## src/rtl/lock_controller.sv

```systemverilog
// rtl/lock_controller.sv - door lock operating controller; lockout state built only with LOCKOUT_EN
// data_setup_new = {bip_ativado, bip_time[7:0], tranca_aut_time[7:0], senha_master, senha_1, senha_2, senha_3, senha_4}
module lock_controller #(
   parameter int TICK_CYCLES = 50_000_000
`ifdef LOCKOUT_EN
   ,
   parameter int MAX_FAIL    = 3,
   parameter int LOCKOUT_S   = 30
`endif
) (
   input  logic         clk,
   input  logic         rst,
   input  logic [79:0]  digitos_value,
   input  logic         digitos_valid,
   input  logic         porta_aberta,
   input  logic         botao_interno,
   input  logic [416:0] data_setup_new,
   input  logic         data_setup_ok,
   output logic         setup_on,
   output logic         tranca,
   output logic         bip,
   output logic         display_en,
   output logic [23:0]  bcd_pac
);
   localparam int PW = (TICK_CYCLES > 1) ? $clog2(TICK_CYCLES) : 1;
   localparam logic [PW-1:0] PRE_MAX    = PW'(TICK_CYCLES - 1);
   localparam logic [79:0]   ALL_F      = {20{4'hF}};
   localparam logic [79:0]   ALL_E      = {20{4'hE}};
   localparam logic [79:0]   SETUP_CODE = {{19{4'hF}}, 4'hA};
   localparam logic [79:0]   MASTER_RST = {{16{4'hF}}, 16'h1234};
   localparam logic [23:0]   BLANK      = 24'hBBBBBB;

   typedef enum logic [2:0] {
      TRANCADA, VALIDAR, DESTRANCADA, PORTA_ABERTA, SETUP
`ifdef LOCKOUT_EN
      , BLOQUEIO
`endif
   } state_t;

   state_t        state, next_state;
   logic [PW-1:0] pre, pre_n;
   logic [7:0]    cnt, cnt_n, cnt_dec;
   logic          tick, expired, match_r, match_n, cfg_load, entry_ok, entry_match;
   logic          bip_ativado;
   logic [7:0]    bip_time, aut_time;
   logic [399:0]  senhas;
   logic          tranca_n, bip_n, setup_on_n, display_en_n;
   logic [23:0]   bcd_n;
`ifdef LOCKOUT_EN
   logic [7:0]    fail, fail_n;
`endif

   function automatic logic [7:0] to_bcd(input logic [7:0] v);
      return {4'((v / 8'd10) % 8'd10), 4'(v % 8'd10)};
   endfunction

   assign entry_ok = digitos_valid && (digitos_value != ALL_E) && (digitos_value != ALL_F);

   // Empty (all-0xF) password slots must never unlock.
   always_comb begin
      entry_match = 1'b0;
      for (int i = 0; i < 5; i++)
         if (senhas[80*i +: 80] != ALL_F && senhas[80*i +: 80] == digitos_value)
            entry_match = 1'b1;
   end

   always_comb begin
      next_state = state;
      match_n    = match_r;
      cfg_load   = 1'b0;
`ifdef LOCKOUT_EN
      fail_n     = fail;
`endif
      tick    = (pre == '0);
      pre_n   = tick ? PRE_MAX : pre - PW'(1);
      cnt_dec = (tick && cnt != 8'd0) ? cnt - 8'd1 : cnt;
      expired = tick && (cnt <= 8'd1);
      cnt_n   = cnt_dec;

      case (state)
         TRANCADA: begin
            if (botao_interno) next_state = DESTRANCADA;
            else if (entry_ok) begin
               next_state = VALIDAR;
               match_n    = entry_match;
            end
         end
         VALIDAR: begin
            if (match_r) begin
               next_state = DESTRANCADA;
`ifdef LOCKOUT_EN
               fail_n     = 8'd0;
`endif
            end else begin
`ifdef LOCKOUT_EN
               fail_n     = fail + 8'd1;
               next_state = (fail_n >= 8'(MAX_FAIL)) ? BLOQUEIO : TRANCADA;
`else
               next_state = TRANCADA;
`endif
            end
         end
         DESTRANCADA: begin
            if (porta_aberta)                                        next_state = PORTA_ABERTA;
            else if (botao_interno)                                  next_state = TRANCADA;
            else if (digitos_valid && digitos_value == SETUP_CODE)   next_state = SETUP;
            else if (expired)                                        next_state = TRANCADA;
         end
         PORTA_ABERTA: if (!porta_aberta) next_state = DESTRANCADA;
         SETUP: begin
            if (data_setup_ok) begin
               cfg_load   = 1'b1;
               next_state = DESTRANCADA;
            end
         end
`ifdef LOCKOUT_EN
         BLOQUEIO: begin
            if (expired) begin
               next_state = TRANCADA;
               fail_n     = 8'd0;
            end
         end
`endif
         default: next_state = TRANCADA;
      endcase

      // Every state entry restarts a full second and loads that state's duration.
      if (next_state != state) begin
         pre_n = PRE_MAX;
         case (next_state)
            DESTRANCADA:  cnt_n = cfg_load ? data_setup_new[407:400] : aut_time;
            PORTA_ABERTA: cnt_n = bip_time;
`ifdef LOCKOUT_EN
            BLOQUEIO:     cnt_n = 8'(LOCKOUT_S);
`endif
            default:      cnt_n = 8'd0;
         endcase
      end

      tranca_n     = 1'b1;
      bip_n        = 1'b0;
      setup_on_n   = 1'b0;
      display_en_n = 1'b1;
      bcd_n        = BLANK;
      case (next_state)
         DESTRANCADA: begin
            tranca_n = 1'b0;
            bcd_n    = {16'hBBBB, to_bcd(cnt_n)};
         end
         PORTA_ABERTA: begin
            tranca_n = 1'b0;
            bip_n    = bip_ativado && (cnt_n == 8'd0);
            bcd_n    = {16'hBBBB, to_bcd(cnt_n)};
         end
         SETUP: begin
            tranca_n     = 1'b0;
            display_en_n = 1'b0;
            setup_on_n   = (state != SETUP);
         end
`ifdef LOCKOUT_EN
         BLOQUEIO: bcd_n = {16'hEBBB, to_bcd(cnt_n)};
`endif
         default: ;
      endcase
   end

   always_ff @(posedge clk or posedge rst) begin
      if (rst) begin
         state       <= TRANCADA;
         pre         <= PRE_MAX;
         cnt         <= 8'd0;
         match_r     <= 1'b0;
         bip_ativado <= 1'b1;
         bip_time    <= 8'd5;
         aut_time    <= 8'd5;
         senhas      <= {MASTER_RST, ALL_F, ALL_F, ALL_F, ALL_F};
         tranca      <= 1'b1;
         bip         <= 1'b0;
         setup_on    <= 1'b0;
         display_en  <= 1'b1;
         bcd_pac     <= BLANK;
`ifdef LOCKOUT_EN
         fail        <= 8'd0;
`endif
      end else begin
         state      <= next_state;
         pre        <= pre_n;
         cnt        <= cnt_n;
         match_r    <= match_n;
         tranca     <= tranca_n;
         bip        <= bip_n;
         setup_on   <= setup_on_n;
         display_en <= display_en_n;
         bcd_pac    <= bcd_n;
`ifdef LOCKOUT_EN
         fail       <= fail_n;
`endif
         if (cfg_load) begin
            bip_ativado <= data_setup_new[416];
            bip_time    <= data_setup_new[415:408];
            aut_time    <= data_setup_new[407:400];
            senhas      <= data_setup_new[399:0];
         end
      end
   end
endmodule
```

## config.mk

```make
export PLATFORM = ihp-sg13g2
export DESIGN_NAME = lock_controller
export DESIGN_NICKNAME = d
export VERILOG_FILES = /design/src/rtl/lock_controller.sv
export SDC_FILE = /design/constraint.sdc
export NUM_CORES = 2
export LEC_CHECK = 0
export ABC_AREA = 0
export BUFFER_PORTS_ARGS = -buffer_cell sg13g2_buf_4
export CORE_MARGIN = 20
export CORE_UTILIZATION = 50
export DETAILED_ROUTE_END_ITERATION = 10
export MAX_ROUTING_LAYER = Metal4
export PLACE_DENSITY = 0.74
export SETUP_SLACK_MARGIN = 0.02
export SYNTH_ARGS = -nofsm -noshare
export SYNTH_HDL_FRONTEND = slang
export SYNTH_SLANG_ARGS = --single-unit
```

## constraint.sdc

```tcl
create_clock -name clk -period 9.31 [get_ports clk]
set_input_delay 0.4655 -clock clk [delete_from_list [all_inputs] [get_ports clk]]
set_output_delay 0.4655 -clock clk [all_outputs]
set_load 0.01 [all_outputs]
```

Word level (Yosys, flattened, before mapping)

Cells that the tools add are included.

Add/subtract/negate cells: 2
Divide/modulo/power cells: 3
Magnitude comparators: 1
Equal/unequal tests: 22
Mux-type cells: 28
Bitwise gates (word level): 1
Reduce and logical (&&, ||, !) cells: 18

Operators with widths:

| operator                | count |
|---|---|
| $ne A80 B80 Y1 const B  | 7 |
| $eq A80 B80 Y1          | 5 |
| $eq A80 B80 Y1 const B  | 1 |
| $mux W26                | 2 |
| $mux W8                 | 4 |
| $logic_not A26 Y1       | 1 |
| $sub A26 B1 Y26 const B | 1 |
| $mux W3                 | 8 |
| $mod A8 B4 Y8 const B   | 2 |
| $pmux W8 S2             | 1 |
| $pmux W3 S5             | 1 |
| $eq A3 B2 Y1 const B    | 4 |
| $logic_and A1 B1 Y1     | 11 |
| $mux W1                 | 11 |
| $div A8 B4 Y8 const B   | 1 |
| $le A8 B1 Y1 const B    | 1 |
| $logic_not A8 Y1        | 1 |
| $reduce_bool A8 Y1      | 1 |
| $sub A8 B1 Y8 const B   | 1 |
| $eq A3 B3 Y1 const B    | 2 |
| $eq A3 B1 Y1 const B    | 1 |
| $logic_not A3 Y1        | 1 |
| $ne A3 B3 Y1            | 1 |
| $ne A3 B3 Y1 const B    | 1 |
| other kinds (5)         | 5 |

Bits in registers: 483
Bits of input ports: 503
Output and inout bits: 28
Word-level logic and storage cells: 88

Longest topological paths before layout

Depth after elaboration: 13
Gate-level depth with buffers: 22
Mapped depth without buffers: 14

Worst setup path before layout

No wires, ideal clock.

Path kind: input -> register
From: in digitos_value[50]
To: reg bcd_pac[3]
Setup time: 125 ps
Arrival time: 2465 ps
Data required time: 9185 ps
Slack: 6720 ps
Stages: 19
Path buffers: 6
Cell sequence: buf_4 nand4_1 nor4_1 nand4_1 buf_2 nor3_1 buf_4 nor3_1 buf_4 or3_2 buf_8 a21o_2 buf_8 inv_4 a221oi_1 nor4_1 nor3_2 a21o_1 a21oi_2

Word-level cells in the longest chain between the ends: 11
Elaborated cells between the ends (all ways): 20
Classes of those cells: div (1); eq/ne (6); mux (9); reduce/logical (4)

Ends and longest elaborated chain:

| element                                                 | RTL line | text |
|---|---|---|
| start, declared                                         | 13       | `input logic [79:0] digitos_value,` |
| $eq A80 B80 Y1 / $ne A80 B80 Y1 (equally long branches) | 106, 57  |  |
| $logic_and A1 B1 Y1 (on tied branches)                  | 106, 57  |  |
| $mux W3 / $logic_and A1 B1 Y1 (equally long branches)   | 106, 57  |  |
| $mux W3 (on tied branches)                              | 105, 83  |  |
| $mux W3 (on tied branches)                              | 104, 82  |  |
| $pmux W3 S5 (*)                                         | 80       | `case (state)` |
| $eq A3 B2 Y1                                            | 130      | `case (next_state)` |
| $pmux W8 S2                                             | 130      |  |
| $mux W8 (*)                                             | 128      | `if (next_state != state) begin` |
| net cnt_n[6]                                            | 42       | `logic [7:0] cnt, cnt_n, cnt_dec;` |
| $mod A8 B4 Y8 (*)                                       | 54       | `return {4'((v / 8'd10) % 8'd10), 4'(v % 8'd10)};` |
| $mux W8 (*)                                             | -        |  |
| end signal, assigned                                    | 194      | `bcd_pac <= bcd_n;` |
| end, declared                                           | 23       | `output logic [23:0] bcd_pac` |

The timed path passes the listed nets; every way through them passes the cells marked *.
A chain may end at the register's enable or synchronous reset.

Final worst setup path

From: in digitos_value[6]
To: reg bcd_pac[3]

Word-level cells in the longest chain between the ends: 11
Elaborated cells between the ends (all ways): 20
Classes of those cells: div (1); eq/ne (6); mux (9); reduce/logical (4)

Ends and longest elaborated chain:

| element                                                 | RTL line |
|---|---|
| $eq A80 B80 Y1 / $ne A80 B80 Y1 (equally long branches) | 106, 57 |
| $logic_and A1 B1 Y1 (on tied branches)                  | 106, 57 |
| $mux W3 / $logic_and A1 B1 Y1 (equally long branches)   | 106, 57 |
| $mux W3 (on tied branches)                              | 105, 83 |
| $mux W3 (on tied branches)                              | 104, 82 |
| $pmux W3 S5 (*)                                         | 80 |
| $eq A3 B2 Y1                                            | 130, 145 |
| $pmux W8 S2                                             | 130 |
| $mux W8                                                 | 128 |
| $mod A8 B4 Y8                                           | 54 |
| $mux W8 (*)                                             | - |

Mark *: on every way between the ends. The rest lies on a longest branch, timed or not.

==> results.md <==
* Status: finished, violations left
* Failing checks: max-fanout violations
* Relative slew slack at 80.2%
* Area fraction in compound gates after synthesis at 10.9%
* Most frequent cells in the layout: 514 x buf_4, 467 x dfrbpq_1, 462 x nand2_1, 445 x o21ai_1, 247 x xnor2_1
* Mux contribution to synthesized area at 1.35%
* Hold buffers post-CTS at 0
* WL final at between 150000 and 200000 um
* XOR/XNOR Fraction of Synth Area at 12.7%
* WL/cell at 48.7 um
* Initial core utilization at 50.8%
* Syn avg cell area at 16.8 um^2
* RSZ-0062 raised after global routing: no
* Initial detailed-routing violation count at between 2k and 3k
* DRT antenna net count at 0
* Setup TNS at 0 ns
* Type of the worst min-delay path: in2reg
* Fraction of layout cells with a size suffix above 1 at 18.6%
* VDD IR-drop max at 0.00255 V
* Placer Congestion at 0.927
* Core Area at 0.0903 mm^2
* Ys Warns at 1
* Worst-Skew Late Latency at 0.33 ns
* Hold path cells at 2
* Non-Filler Instances at 3307
* CTS root buffer: buf_16
* Die width at 343 um
* Distinct cells, synth at between 40 and 50
* Clock-pin slew on the worst setup and hold paths at 0.02 ns
* Post-DP HPWL at about 140000 um
* Vias in the first global route at 23.7k
* Die Area at ~0.12 mm^2
* Worst EP required at 9.50 ns
* Crit-path cells: buf_4, nand4_1, nor4_1, nand4_1, nor3_1, nor3_1, nor3_2, buf_1, buf_1, mux2_1, a221oi_1, nor4_1, nor3_2, a21o_1, a21oi_2
* Commonest non-fill, non-tap cell in the layout: buf_4
* DR vias at 25.2k
* Hold Worst Slack at 0.294 ns
* Worst reg-to-reg path cell count at 14
* Top cells by area, synth: dfrbpq_1 50%, o21ai_1 8.8%, xnor2_1 7.8%, nand2_1 7.3%, xor2_1 4.9%
* DRC Markers at 0
* Final core utilization at between 60% and 70%
* Rows at 79
* Crit Path Class: in2reg
* Crit. path cell count at 15
* Port Buffers at slightly above 500
* Global-route usage over all layers at 23.9%
* Resize count post-CTS at 0
* Antenna violations before repair at 0
* Least-Margin Pin Slew at 0.497 ns
* Worst path bufs/invs at 3
* Chip Height at roughly 340 um
* Vias/cell at roughly 7.6
* Placed Cells at 3225
* Placement Setup Slack at 5.59 ns
* Num CTS Buffers at 76
* Period utilization at 37.9%
* Max Cap Viol at 0
* Area Overhead vs Synth at 22.8%
* Filler Cells Inserted at around 4.4k
* CP max FO at 8
* # diodes at 0
* Mapped cell area at 0.0459 mm^2
* Worst setup margin at 5.78 ns
* CTS tree: built
* Slew Viols, Final at 0
* Synthesized instance count at between 2k and 3k
* GRT Residual Overflow at 0
* #FFs+latches synth at 467
* N_taps at 0
* Nets at 3806
* Placed cell areas at 0.0526 mm^2
* Sequential-to-total area share from yosys stat at 49.9%
* Endpoints failing setup at 0
* Power Total at about 5.4 mW
* Clk sink count at between 400 and 500
* Leak Pwr at 2560 nW
* Clock Skews at 0.00883 ns
* Setup crit start kind: primary input
* Largest net degree at the start of global routing at 17
* Largest area contributor in the synthesized netlist: dfrbpq_1
* Largest family of logic cells by synthesized area: simple AND/OR/NAND/NOR gates
* First-pass GRT wire length at 220000 um
* Max Buffers Root-to-Sink at 3
* PwrDens at 96.3 mW/mm^2
* Pins over their fanout limit at 1
* Worst path slowest cell: nor3_1
* Simple-gate portion of the synthesized area at 19.1%
* CP peak stage delay at 0.52 ns
* Primary FF master, synth: dfrbpq_1
* Final instance area at 0.0563 mm^2
* Top-area cell type share of the netlist area at 49.9%
* Worst path top cell family by delay: simple AND/OR/NAND/NOR gates
* Fmax at 283 MHz
* I/O pins at approximately 530
* DR pass1 iterations at 6
* Final Hold Violating Endpoints at 0
* CP endpoint kind: flop
* Setup Buffers After CTS at 0
* H-tree Lvls at 4
* Post-layout min period at 3.53 ns
* CP arrival at 3.72 ns
==> final timing paths <==
kind	startpoint	end	slack, ns
worst max-delay path	digitos_value[6]	bcd_pac[3]$_DFF_PP1_	5.78
worst min-delay path	data_setup_new[113]	senhas[113]$_DFFE_PP1P_	0.29
worst max register to register	pre[12]$_DFF_PP1_	bcd_pac[3]$_DFF_PP1_	6.16
worst min register to register	bip_time[0]$_DFFE_PP1P_	bip_time[0]$_DFFE_PP1P_	0.31
max in group asynchronous	rst	pre[9]$_DFF_PP0_	7.05
min in group asynchronous	rst	senhas[296]$_DFFE_PP1P_	0.50
==> area by class of cell <==
type                    count  area, um^2  area share (%)
repair buffers            751        9180            16.3
tie cells                  16         116           0.206
flip-flops and latches    467       22900            40.6
multi-input cells        1955       20200            35.9
inverters                  36         209           0.370
clock buffers              82        3720            6.60
==> cell usage after synthesis (2+ instances only) <==
| master | instances |
|---|---|
| buf_4 | 44 |
| a22oi_1 | 18 |
| inv_4 | 2 |
| nand4_1 | 115 |
| nand2b_1 | 10 |
| and2_1 | 15 |
| nor2_1 | 70 |
| nor4_1 | 193 |
| o21ai_1 | 445 |
| mux2_1 | 33 |
| buf_1 | 143 |
| and3_1 | 6 |
| nand2_1 | 462 |
| xnor2_1 | 247 |
| buf_8 | 7 |
| dfrbpq_1 | 467 |
| nor2b_1 | 10 |
| inv_1 | 33 |
| nand3_1 | 24 |
| a21o_1 | 12 |
| a21oi_2 | 6 |
| a221oi_1 | 15 |
| nand3b_1 | 7 |
| nor4_2 | 2 |
| or2_1 | 11 |
| xor2_1 | 155 |
| or3_1 | 9 |
| nor3_2 | 4 |
| and4_1 | 6 |
| a21oi_1 | 33 |
| or4_1 | 8 |
| buf_2 | 71 |
| nor3_1 | 35 |
==> state kept, by name (all words and copies together) (netlist names) <==
register,cells
senhas,400
tranca,1
bip_ativado,1
display_en,1
bip_time,8
match_r,1
state,3
setup_on,1
pre,26
cnt,8
bip,1
bcd_pac,8
aut_time,8
==> layer usage <==
layer / up-vias / wire, um / share of wire [%] / track usage (%)
Metal3: 2032 / 73100 / 45 / 28.1
Metal1: 10900 / - / - / -
Metal5: - / 0 / 0 / -
Metal2: 12200 / 70700 / 44 / 40.9
Metal4: 0 / 17200 / 11 / 1.73
==> cells by family (layout without fill, tap and decap cells) <==
logic type      Yosys count  after routing
simple gates            989            989
compound gates          530            530
flops                   467            467
xor+xnor                402            402
buf+inv                 302            869
mux                      34             34
other cells               2             16
==> report_power, final <==
part / switching [mW] / total [mW] / internal (mW)
clock network: 0.634 / 1.91 / 1.28
logic: 0.415 / 0.721 / 0.305
registers: 0.0182 / 2.79 / 2.77
(Power assumes the default switching activity.)
